## src/rtl/e203_ifu_jalr_sched_pkg.sv

```systemverilog
// e203_ifu_jalr_sched_pkg: shared state/class encodings for the JALR target scheduler
package e203_ifu_jalr_sched_pkg;

    typedef enum logic [2:0] {
        ST_IDLE = 3'd0,
        ST_DEPW = 3'd1,
        ST_RDRF = 3'd2,
        ST_CAPT = 3'd3,
        ST_RESP = 3'd4
    } jalr_state_e;

    typedef enum logic [1:0] {
        CLS_X0 = 2'd0,
        CLS_X1 = 2'd1,
        CLS_XN = 2'd2
    } jalr_cls_e;

    localparam int unsigned RF_IDX_X0 = 0;
    localparam int unsigned RF_IDX_X1 = 1;

endpackage

```

## src/rtl/e203_ifu_jalr_cls.sv

```systemverilog
// e203_ifu_jalr_cls: classify a JALR rs1 index as x0, x1 or a general register
module e203_ifu_jalr_cls
    import e203_ifu_jalr_sched_pkg::*;
#(
    parameter int RFIDX_WIDTH = 5
) (
    input  logic [RFIDX_WIDTH-1:0] rs1idx_i,
    output jalr_cls_e              cls_o
);

    assign cls_o = (rs1idx_i == RFIDX_WIDTH'(RF_IDX_X0)) ? CLS_X0 :
                   (rs1idx_i == RFIDX_WIDTH'(RF_IDX_X1)) ? CLS_X1 : CLS_XN;

endmodule

```

## src/rtl/e203_ifu_jalr_sched.sv

```systemverilog
// e203_ifu_jalr_sched: resolves JALR targets, waiting out x1/xN dependencies and
// borrowing regfile read port 1 when the EXU leaves it idle.
module e203_ifu_jalr_sched
    import e203_ifu_jalr_sched_pkg::*;
#(
    parameter int PC_SIZE     = 32,
    parameter int XLEN        = 32,
    parameter int RFIDX_WIDTH = 5,
    parameter int STALL_CNT_W = 8
) (
    input  logic                   clk,
    input  logic                   rst_n,
    input  logic                   req_valid,
    output logic                   req_ready,
    input  logic [RFIDX_WIDTH-1:0] req_rs1idx,
    input  logic [XLEN-1:0]        req_imm,
    input  logic                   oitf_empty,
    input  logic                   ir_empty,
    input  logic                   ir_rs1en,
    input  logic                   ir_valid_clr,
    input  logic                   ir_rd_is_x1,
    input  logic                   exu_rs1_req,
    output logic                   rf_rs1_ena,
    output logic [RFIDX_WIDTH-1:0] rf_rs1_idx,
    input  logic [XLEN-1:0]        rf2bpu_x1,
    input  logic [XLEN-1:0]        rf2bpu_rs1,
    input  logic                   flush,
    output logic                   resp_valid,
    input  logic                   resp_ready,
    output logic [PC_SIZE-1:0]     resp_target,
    output logic                   sched_busy,
    output logic [STALL_CNT_W-1:0] stall_cnt
);

    jalr_state_e             state_q, state_d;
    jalr_cls_e               cls_q, cls_d, req_cls;
    logic [RFIDX_WIDTH-1:0]  idx_q, idx_d;
    logic [XLEN-1:0]         imm_q, imm_d, x1_sum, rs1_sum;
    logic [PC_SIZE-1:0]      target_q, target_d;
    logic [STALL_CNT_W-1:0]  stall_q, stall_d;
    logic                    accept, dep_clr, stall_inc;

    e203_ifu_jalr_cls #(.RFIDX_WIDTH(RFIDX_WIDTH)) u_cls (
        .rs1idx_i (req_rs1idx),
        .cls_o    (req_cls)
    );

    assign accept    = (state_q == ST_IDLE) & req_valid & ~flush;
    assign dep_clr   = (cls_q == CLS_X1) ? (oitf_empty & ~ir_rd_is_x1)
                                         : (oitf_empty & (ir_empty | ir_valid_clr | ~ir_rs1en));
    assign stall_inc = ((state_q == ST_DEPW) & ~dep_clr) | ((state_q == ST_RDRF) & exu_rs1_req);
    // Carry out of the XLEN-bit add is dropped; the target keeps the low PC_SIZE bits
    assign x1_sum    = rf2bpu_x1 + imm_q;
    assign rs1_sum   = rf2bpu_rs1 + imm_q;

    assign req_ready   = (state_q == ST_IDLE);
    assign sched_busy  = (state_q != ST_IDLE);
    assign resp_valid  = (state_q == ST_RESP);
    assign rf_rs1_ena  = (state_q == ST_RDRF) & ~exu_rs1_req & ~flush;
    assign rf_rs1_idx  = (state_q == ST_RDRF) ? idx_q : '0;
    assign resp_target = target_q;
    assign stall_cnt   = stall_q;

    always_comb begin
        state_d  = state_q;
        cls_d    = cls_q;
        idx_d    = idx_q;
        imm_d    = imm_q;
        target_d = target_q;
        stall_d  = stall_q + STALL_CNT_W'(stall_inc & ~&stall_q);
        case (state_q)
            ST_IDLE: if (accept) begin
                idx_d   = req_rs1idx;
                imm_d   = req_imm;
                cls_d   = req_cls;
                stall_d = '0;
                state_d = (req_cls == CLS_X0) ? ST_RESP : ST_DEPW;
                if (req_cls == CLS_X0) target_d = req_imm[PC_SIZE-1:0];
            end
            ST_DEPW: if (dep_clr) begin
                state_d = (cls_q == CLS_X1) ? ST_RESP : ST_RDRF;
                if (cls_q == CLS_X1) target_d = x1_sum[PC_SIZE-1:0];
            end
            ST_RDRF: state_d = exu_rs1_req ? ST_RDRF : ST_CAPT;
            ST_CAPT: begin
                target_d = rs1_sum[PC_SIZE-1:0];
                state_d  = ST_RESP;
            end
            ST_RESP: state_d = resp_ready ? ST_IDLE : ST_RESP;
            default: state_d = ST_IDLE;
        endcase
        if (flush) state_d = ST_IDLE;
    end

    always_ff @(posedge clk or negedge rst_n) begin
        if (!rst_n) begin
            state_q  <= ST_IDLE;
            cls_q    <= CLS_X0;
            idx_q    <= '0;
            imm_q    <= '0;
            target_q <= '0;
            stall_q  <= '0;
        end else begin
            state_q  <= state_d;
            cls_q    <= cls_d;
            idx_q    <= idx_d;
            imm_q    <= imm_d;
            target_q <= target_d;
            stall_q  <= stall_d;
        end
    end

endmodule
```

## config.mk

```make
export PLATFORM = asap7
export DESIGN_NAME = e203_ifu_jalr_sched
export DESIGN_NICKNAME = d
export VERILOG_FILES = /design/src/rtl/e203_ifu_jalr_sched_pkg.sv /design/src/rtl/e203_ifu_jalr_cls.sv /design/src/rtl/e203_ifu_jalr_sched.sv
export SDC_FILE = /design/constraint.sdc
export NUM_CORES = 1
export LEC_CHECK = 0
export BUFFER_PORTS_ARGS = -buffer_cell BUFx2_ASAP7_75t_R
export CAP_MARGIN = 10
export CORE_ASPECT_RATIO = 0.6
export CORE_MARGIN = 1
export CORE_UTILIZATION = 23
export CORNER = BC
export DETAILED_ROUTE_END_ITERATION = 8
export PLACE_DENSITY = 0.45
export SLEW_MARGIN = 5
export SYNTH_ARGS = -nofsm -noshare
export SYNTH_HDL_FRONTEND = slang
export SYNTH_SLANG_ARGS = --single-unit
```

## constraint.sdc

```tcl
# times in ps, capacitances in fF
create_clock -name clk -period 330 [get_ports clk]
set_clock_uncertainty 5 [all_clocks]
set_input_delay 33 -clock clk [delete_from_list [all_inputs] [get_ports clk]]
set_output_delay 33 -clock clk [all_outputs]
set_load 1 [all_outputs]
```

==> results of run 1 <==
## stage by stage
stage	setup WS (ps)	cells	hold slack [ps]
after floorplan	-3.00	920	11.1
final	-7.09	1342	7.44
after detailed placement	-6.44	1296	33.5
after global placement	-5.60	1296	33.1
after CTS	-2.97	1328	1.25
after global routing	-16.0	1342	5.69
## worst max-delay path, stage by stage (launching register included)
cell,delay [ps]
DFFASRHQNx1,54
INVx3,18
BUFx6f,16
BUFx3,19
AND4x1,30
OR2x2,18
XNOR2x2,31
AND2x2,19
AO21x1,18
AO32x1,26
AOI21x1,9
OA21x2,18
XOR2x1,16
AO221x2,21
## path summary, 6_finish.rpt
| check | startpoint | end | slack, ps | cells after the start |
|---|---|---|---|---|
| worst max-delay path | state_q[0] | resp_target[28] | -7 | 13 |
| worst min-delay path | rst_n | resp_target[21] | 7 | 2 |
| worst max register to register | state_q[0] | resp_target[28] | -7 | 13 |
| worst min register to register | cls_q[0] | cls_q[0] | 34 | 1 |
| max in group asynchronous | rst_n | imm_q[14] | 222 | 3 |
| min in group clk | req_rs1idx[2] | idx_q[2] | 8 | 3 |
## metal layers
metal | share of wire (%) | wire length, µm | global-route usage (%)
M3 | 42 | 1510 | 13.3
M2 | 45 | 1630 | 19.1
M5 | 5.0 | 180 | 2.46
M6 | 0 | 0 | 0
M7 | 0 | 0 | 0
M4 | 8.5 | 309 | 3.05
## flip-flops by register name (all words and copies together) (netlist names)
name         flops
imm_q           32
resp_target     32
stall_cnt        8
idx_q            5
state_q          3
cls_q            2
## layout by cell type, fill, tap and decap left out, drive strengths merged, types with 3 or more instances in the layout
cell         n
OA31         9
AND2        61
TIEHI       82
AND4        42
AO21       115
OR4          6
AO32         3
OA21        38
NAND3        4
AOI211       5
AND3        27
XNOR2       45
BUF        313
OR2         21
AND5        11
AO31         8
XOR2        14
OR3         30
INV         97
NAND2       30
OAI21       12
MAJ         19
OA211       32
AOI21       22
NOR2        44
AO221        7
DFFASRHQN   82
## what timing repair did
item,in CTS,in global routing
setup buffers,7,11
setup endpoints to repair,11,24
pin swaps,9,31
gates cloned,0,2
hold buffers,10,1
gates resized for setup,5,12
hold endpoints to repair,10,1
## power groups by stage
stage / logic, mW / clock network, mW / registers, mW
4_1_cts: 1.86 / 0.310 / 0.666
2_1_floorplan: 1.37 / 0 / 0.653
5_1_grt: 1.98 / 0.321 / 0.675
3_5_place_dp: 1.85 / 0 / 0.672
6_report: 1.89 / 0.306 / 0.666
3_3_place_gp: 1.85 / 0 / 0.673
## area by class of cell
| cell class | count | area [µm²] |
|---|---|---|
| Clock buffer | 13 | 2.07 |
| Timing Repair Buffer | 300 | 25.3 |
| Fill cell | 2295 | 319 |
| Tie cell | 82 | 3.59 |
| Clock inverter | 2 | 0.146 |
| Inverter | 95 | 4.32 |
| Multi-Input combinational cell | 615 | 68.1 |
| Sequential cell | 82 | 31.1 |
| Tap cell | 153 | 4.46 |
## kinds of logic after synthesis
| family | Yosys count | share of synthesized area, % |
|---|---|---|
| AND/OR/NAND/NOR | 278 | 24.1 |
| buffers and inverters | 141 | 8.01 |
| other | 1 | 0.0407 |
| adder cells (fa/ha/maj) | 20 | 2.51 |
| flip-flops | 82 | 29.0 |
| XOR/XNOR | 59 | 9.02 |
| AO/OA/AOI/OAI | 258 | 27.3 |
==> results.json, run 1 <==
{
  "drt_iter0_drc": 167,
  "chipHeight_um": 18.7,
  "start_util_pct": 23.4,
  "total_power_mw": 2.86,
  "grt_pass1_vias": 8387,
  "crit_type": "reg2reg",
  "area_delta_synth_final_pct": 29.6,
  "p_comb_share_pct": 66.1,
  "gp_congestion": 0.590,
  "drv_cap": 0,
  "insertion_delay_ps": 44,
  "grt_overflow": 0,
  "final_area_um2": 139,
  "cts_buffers": 9,
  "synthTopCellsByArea": "DFFASRHQNx1 29%, AO21x1 8.5%, AND2x2 4.9%, XNOR2x2 4.6%, AND4x1 3.9%",
  "firstDrtPassIters": 4,
  "drc": 0,
  "place_hpwl_um": 2930,
  "diodes": 0,
  "crit_fanout": 11,
  "synthFlopType": "DFFASRHQNx1",
  "cts_tree": "built",
  "timing.final.crit_share_pct": 102,
  "setup_viol": 5,
  "nets": 1298,
  "relSlewSlack_pct": 41.1,
  "fp.dieW_um": 29.9,
  "clk_path_buf_depth": 2,
  "cts-root-buf": "BUFx8",
  "clk_pin_slew_ps": 13,
  "p_sw_mw": 1.14,
  "hold_violations": 0,
  "syn_inst": 839,
  "synthesis.area_um2": 107,
  "yosys_warnings": 1,
  "async_reset_ff_share_pct": 100,
  "status": "finished with violations",
  "post_dp_cell_area_um2": 134,
  "fin_crit_ps": 337,
  "peakVddDrop_mv": 4.23,
  "synth_seq_cells": 82,
  "critPathRequiredTime_ps": 355,
  "grt_usage_pct": 7.70,
  "rsz0062_at_grt": "true",
  "dieArea_um2": 560,
  "clkPwrFrac_pct": 10.7,
  "setup_ws_ps": -7.09,
  "clock-sinks": 82,
  "pwr-share-seq_pct": 23.3,
  "num_io_pins": 161,
  "report.final.slew_viol_count": 0,
  "ctsHtreeMaxLevel": 3,
  "power_density_nw_per_um2": 20600,
  "synth_top_area_share_pct": 29.0,
  "p_leak_nw": 83.9,
  "wl_per_cell_um": 2.70,
  "vias": 9463,
  "start_kind": "flip-flop",
  "worst_pin_slew_ps": 188,
  "synth_largest_area_cell": "DFFASRHQNx1",
  "grt_start_max_net_pins": 39,
  "p_sw_share_pct": 40.0,
  "setup.worst_path.end_class": "flip-flop",
  "grt_pass1_wl_um": 5140,
  "yosys-top-cells-count": "104 x AO21x1, 92 x INVx1, 82 x DFFASRHQNx1",
  "critPathArrivalTime_ps": 362,
  "cellInternalPower_mw": 1.72,
  "yosysMostFrequentCell": "AO21x1",
  "max_freq_mhz": 2970,
  "ys_seq_area_share_pct": 29.0,
  "yosysUniqueCellTypes": 50,
  "fp.coreArea_um2": 458,
  "wirelength_um": 3620,
  "drive_above_1_share_pct": 49.1,
  "row_count": 61,
  "viasPerCell": 7.05,
  "syn_avg_cell_area_um2": 0.128,
  "portBuffers": 160,
  "final_util_pct": 30.4,
  "hp-class": "in2async",
  "violations": "setup timing",
  "tns_ps": -14.3,
  "postRouteAntennaNets": 0
}
Power figures use the tool's default switching activity.
==> run 2, diff against run 1 <==
--- a/config.mk
+++ b/config.mk
@@ -7,7 +7,7 @@
 export LEC_CHECK = 0
 export BUFFER_PORTS_ARGS = -buffer_cell BUFx2_ASAP7_75t_R
 export CAP_MARGIN = 10
-export CORE_ASPECT_RATIO = 0.6
+export CORE_ASPECT_RATIO = 0.7
 export CORE_MARGIN = 1
 export CORE_UTILIZATION = 23
 export CORNER = BC
==> run 2 against run 1 <==
Net effect: the run still ends with setup timing unresolved; largest cell class unchanged; worst hold slack worse by 0.22 ps; highest routed layer unchanged; power down 2.0%; register-to-register slack about the same; maximum frequency about the same; clock-buffer cell count down 4; first-iteration DRC count up 1.8%; largest power group unchanged.
==> results.json, run 2 (same netlist as run 1, synthesis figures left out) <==
{
  "status": "finished with violations",
  "violations": "setup timing",
  "report.final.slew_viol_count": 0,
  "start_kind": "flip-flop",
  "crit_fanout": 16,
  "insertion_delay_ps": 45,
  "rrSetupSlack_ps": -7,
  "dieArea_um2": 558,
  "max_freq_mhz": 2960,
  "firstDrtPassIters": 4,
  "hp-class": "in2reg",
  "diodes": 0,
  "post_dp_cell_area_um2": 131,
  "holdWs_ps": 7.22,
  "setup.worst_path.end_class": "flip-flop",
  "drive_above_1_share_pct": 47.6,
  "setup_viol": 11,
  "m4RoutedLength_um": 319,
  "chipHeight_um": 20.1,
  "crit_path_top_delay_cell": "DFFASRHQNx1",
  "fill_cells": 2363,
  "cts-root-buf": "BUFx8",
  "pre_cts_slack_ps": -6.34,
  "nets": 1266,
  "hold_violations": 0,
  "rsz0062_at_grt": "true",
  "start_util_pct": 23.4,
  "top_layer": "M5",
  "gp_congestion": 0.591,
  "reg2reg_depth": 11,
  "clk_pin_slew_ps": 16,
  "drc": 0,
  "min_from": "req_rs1idx[3]",
  "fp.coreArea_um2": 459,
  "postRouteAntennaNets": 0,
  "wirelength_um": 3650,
  "wl_m2_um": 1650,
  "total_power_mw": 2.81,
  "r2r_start": "state_q[0]",
  "num_io_pins": 161,
  "wl_m3_um": 1550,
  "grt_usage_pct": 7.72,
  "layout_common_cells": "173 x BUFx2, 100 x AO21x1, 91 x INVx1",
  "fin_crit_ps": 337,
  "wl_per_cell_um": 2.75,
  "drt_iter0_drc": 170,
  "final_area_um2": 136,
  "row_count": 66,
  "grt_start_max_net_pins": 45,
  "final_common_cell": "BUFx2",
  "peakVddDrop_mv": 3.75,
  "critPathArrivalTime_ps": 372,
  "setup_ws_ps": -7.27,
  "instances_no_fill": 1324,
  "p_leak_nw": 79.8,
  "critPathRequiredTime_ps": 365,
  "cts_tree": "built",
  "path_cells": "OR3x2, BUFx6f, AO21x2, XNOR2x2, AND4x1, OAI21x1, OA211x2, OA21x2, XNOR2x1, OA211x2, AO21x2",
  "clk_path_buf_depth": 2,
  "whs_endpoint": "idx_q[3]",
  "timing.final.crit_share_pct": 102,
  "ctsHtreeMaxLevel": 3,
  "worst_pin_slew_ps": 158,
  "portBuffers": 160,
  "crit_type": "reg2reg",
  "relSlewSlack_pct": 50.6,
  "grt_overflow": 0,
  "drv_cap": 0,
  "viasPerCell": 7.14,
  "grt_pass1_vias": 8365,
  "area_delta_synth_final_pct": 26.7,
  "rr_endpoint": "resp_target[21]",
  "critPathMaxStageDelay_ps": 54,
  "power_density_nw_per_um2": 20600,
  "hold_depth": 3,
  "vias": 9453,
  "dpl.cell_count": 1278,
  "grt_pass1_wl_um": 5180,
  "fp.dieW_um": 27.8,
  "place_hpwl_um": 2920,
  "cts_buffers": 9,
  "clock-sinks": 82
}
run 2: cell count changes in the layout (fill, tap and decap cells not counted), sizes merged:
cell | before | now
BUF | 313 | 277
INV | 97 | 102
run 2: final cells by class:
cell class	instances	area [µm²]	area share, %
Multi-Input combinational cell	615	68.2	50.1
Sequential cell	82	31.1	22.9
Timing Repair Buffer	268	21.8	16.0
Tap cell	166	4.84	3.56
Inverter	95	4.32	3.17
Tie cell	82	3.59	2.64
Clock buffer	9	1.57	1.16
Clock inverter	7	0.627	0.461
run 2: worst max-delay path by stage:
stage               slack, ps  cells past startpoint       start         endpoint
floorplan                  -3                     13  state_q[0]  resp_target[28]
global placement           -5                     13  state_q[1]  resp_target[30]
detailed placement         -6                     13  state_q[1]  resp_target[30]
CTS                        -4                     13  state_q[0]  resp_target[28]
global route              -15                     13  state_q[0]  resp_target[28]
finish                     -7                     11  state_q[0]  resp_target[21]
run 2: repair_timing:
action,in CTS,in global routing
endpoints found under the hold margin,10,2
hold buffers,10,1
resized for setup,7,10
setup buffers,8,9
gates cloned,1,1
pin swaps,19,11
endpoints found under the setup margin,13,21
run 2: stage by stage:
| step | setup TNS [ps] | util (%) |
|---|---|---|
| after global routing | -155 | 29.6 |
| after floorplan | -3.00 | - |
| final | -28.8 | 29.6 |
| after detailed placement | -24.7 | 28.5 |
| after global placement | -13.2 | 28.5 |
| after CTS | -14.1 | 29.4 |
run 2: worst max-delay path, delay by kind of cell (launching register included):
kind	cells	cell delay [ps]
compound gates	6	134
simple gates	2	65
flops	1	54
xor+xnor	2	44
buf+inv	1	18
run 2: routing by layer:
layer  track usage (%)  vias up
M3                13.4      510
M4                2.80      114
M5                2.03        0
M6                   0        0
M2                19.8     5371
M7                   0        -
M1                   -     3458
run 2: where the power goes:
group          total [mW]  switching [mW]  internal, mW
clock network       0.306           0.169         0.138
registers           0.663           0.110         0.553
logic                1.84           0.874         0.963
==> run 3, diff against run 2 <==
--- a/config.mk
+++ b/config.mk
@@ -16,4 +16,6 @@
 export SLEW_MARGIN = 5
 export SYNTH_ARGS = -nofsm -noshare
 export SYNTH_HDL_FRONTEND = slang
+export SYNTH_HIERARCHICAL = 1
+export SYNTH_MINIMUM_KEEP_SIZE = 0
 export SYNTH_SLANG_ARGS = --single-unit
==> run 3 against run 2 <==
Net effect: the flow still finishes with violations (setup timing); clock power decreased by 1%; utilization about the same; flip-flop and latch count unchanged; critical path depth increased by 5; critical path type unchanged; critical endpoint is now resp_target[28].
==> results.json, run 3 <==
{
  "wl_per_cell_um": 2.68,
  "synthesis.area_um2": 117,
  "rsz0062_at_grt": "true",
  "timing.final.crit_share_pct": 107,
  "grt_pass1_wl_um": 5620,
  "post_dp_cell_area_um2": 144,
  "violations": "setup timing",
  "instances_no_fill": 1446,
  "p_comb_share_pct": 64.4,
  "portBuffers": 160,
  "crit_type": "reg2reg",
  "nets": 1381,
  "grt_overflow": 0,
  "synth_top_area_share_pct": 26.6,
  "grt_start_max_net_pins": 64,
  "firstDrtPassIters": 3,
  "yosys-top-cells-count": "99 x AO21x1, 94 x INVx1, 82 x DFFASRHQNx1",
  "cts_tree": "built",
  "drv_cap": 0,
  "syn_avg_cell_area_um2": 0.128,
  "critPathArrivalTime_ps": 379,
  "critPathMaxStageDelay_ps": 46,
  "setup_viol": 21,
  "clk_pin_slew_ps": 13,
  "fp.coreArea_um2": 500,
  "p_leak_nw": 87.3,
  "ctsHtreeMaxLevel": 3,
  "place_hpwl_um": 3140,
  "peakVddDrop_mv": 3.03,
  "postRouteAntennaNets": 0,
  "row_count": 69,
  "worst_pin_slew_ps": 240,
  "drc": 0,
  "hp-class": "in2async",
  "synthTopCellsByArea": "DFFASRHQNx1 27%, AO21x1 7.4%, XNOR2x2 4.9%, AND2x2 4.4%, OA31x2 3.8%",
  "drive_above_1_share_pct": 46.6,
  "fp.dieW_um": 28.9,
  "ys_seq_area_share_pct": 26.7,
  "cts_buffers": 9,
  "crit_fanout": 5,
  "final_area_um2": 148,
  "area_delta_synth_final_pct": 27.2,
  "clk_path_buf_depth": 2,
  "syn_inst": 912,
  "async_reset_ff_share_pct": 100,
  "power_density_nw_per_um2": 18400,
  "synth_largest_area_cell": "DFFASRHQNx1",
  "cellInternalPower_mw": 1.61,
  "yosysUniqueCellTypes": 50,
  "crit_path_top_delay_cell": "DFFASRHQNx1",
  "start_kind": "flip-flop",
  "p_sw_share_pct": 41.0,
  "max_freq_mhz": 2840,
  "final_common_cell": "BUFx2",
  "setup.worst_path.end_class": "flip-flop",
  "yosysMostFrequentCell": "AO21x1",
  "start_util_pct": 23.3,
  "report.final.slew_viol_count": 0,
  "clock-sinks": 82,
  "clkPwrFrac_pct": 11.1,
  "yosys_warnings": 33,
  "setup_ws_ps": -21.9,
  "chipHeight_um": 20.8,
  "viasPerCell": 7.11,
  "dpl.cell_count": 1405,
  "insertion_delay_ps": 45,
  "num_io_pins": 161,
  "layout_common_cells": "178 x BUFx2, 124 x BUFx3, 99 x AO21x1",
  "grt_pass1_vias": 9249,
  "synthFlopType": "DFFASRHQNx1",
  "cts-root-buf": "BUFx8",
  "worst-path-buf-inv": 4,
  "fin_crit_ps": 352,
  "wirelength_um": 3880,
  "hold_violations": 0,
  "drt_iter0_drc": 173,
  "cpLargestDelayFamily": "simple AND/OR/NAND/NOR gates",
  "relSlewSlack_pct": 25.1,
  "vias": 10300,
  "dieArea_um2": 603,
  "gp_congestion": 0.573,
  "pwr-share-seq_pct": 24.6,
  "grt_usage_pct": 7.72,
  "synth_seq_cells": 82,
  "status": "finished with violations",
  "critPathRequiredTime_ps": 357,
  "diodes": 0,
  "p_sw_mw": 1.12,
  "path_cells": "BUFx6f, INVx5, OR3x2, AOI21x1, FAx1, BUFx3, NAND2x1, OA211x2, OA31x2, OR4x1, AOI211x1, OR3x2, AO21x1, BUFx3, NAND2x1, AND3x1"
}
## run 3: cell count changes after synthesis, moves of 9 or more
| cell | previous run | this run |
|---|---|---|
| AND3x1 | 26 | 37 |
| XNOR2x1 | 14 | 2 |
| OR3x1 | 28 | 47 |
| OA31x2 | 9 | 20 |
| AND4x1 | 41 | 24 |
| OR4x1 | 6 | 32 |
| OAI21x1 | 12 | 23 |
| AO21x2 | 11 | 2 |
| NAND2x1 | 30 | 48 |
| OA211x2 | 32 | 20 |
| AO22x1 | 0 | 14 |
## run 3: what timing repair did
item | 4_1_cts | 5_1_grt
pin swaps | 9 | 12
gates cloned | 0 | 0
setup buffers | 5 | 2
endpoints found under the setup margin | 24 | 25
hold endpoints to repair | 36 | 0
hold buffers | 18 | 0
resized for setup | 2 | 3
## run 3: cell type report
type / instances / area (µm²)
clock buffers: 9 / 1.57
clock inverters: 7 / 0.642
multi-input cells: 683 / 76.7
repair buffers: 313 / 25.3
fillers: 2515 / 352
tie cells: 82 / 3.59
inverters: 97 / 4.39
flip-flops and latches: 82 / 31.1
well taps: 173 / 5.04
## run 3: power by group through the flow
| stage | clock, mW | combinational (mW) | sequential (mW) |
|---|---|---|---|
| finish | 0.302 | 1.76 | 0.670 |
| global route | 0.323 | 1.84 | 0.680 |
| CTS | 0.312 | 1.76 | 0.670 |
| detailed placement | 0 | 1.75 | 0.679 |
| global placement | 0 | 1.75 | 0.680 |
| floorplan | 0 | 1.31 | 0.661 |
## run 3: final timing paths
path	to	cells past startpoint	from	slack, ps
min	imm_q[1]	2	rst_n	4
min reg2reg	resp_target[4]	1	resp_target[4]	35
max in group asynchronous	resp_target[25]	3	rst_n	207
max	resp_target[28]	16	state_q[2]	-22
max reg2reg	resp_target[28]	16	state_q[2]	-22
min in group clk	state_q[0]	3	flush	5
## run 3: stage by stage
stage	utilization, %	setup TNS (ps)	power, mW	hold WS [ps]	setup WS (ps)
final	29.7	-277	2.73	4.03	-21.9
after global placement	28.8	-294	2.43	35.0	-30.3
after global routing	29.7	-476	2.84	1.73	-33.7
after floorplan	-	-457	1.97	11.1	-45.3
after detailed placement	28.8	-368	2.43	34.9	-36.1
after CTS	29.6	-280	2.75	1.20	-23.0
## run 3: cell families after synthesis
logic type	Yosys count	synth area share (%)
buffers and inverters	146	7.74
adders and majority gates	27	3.10
AOI/OAI and AO/OA	279	29.1
and+or+nand+nor	326	26.4
other	1	0.0375
DFF	82	26.7
xor gates and xnor gates	51	7.04
## run 3: metal layers
layer / GRT usage (%) / routed length (µm)
M4: 2.36 / 303
M5: 1.67 / 114
M6: 0 / 0
M7: 0 / 0
M3: 13.0 / 1590
M2: 20.9 / 1870
## run 3: worst reg2reg max path: stages, from the launching register on
cell	delay [ps]
DFFASRHQNx1	46
BUFx6f	18
INVx5	5
OR3x2	28
AOI21x1	16
FAx1	23
BUFx3	22
NAND2x1	8
OA211x2	21
OA31x2	22
OR4x1	18
AOI211x1	14
OR3x2	33
AO21x1	22
BUFx3	14
NAND2x1	8
AND3x1	17
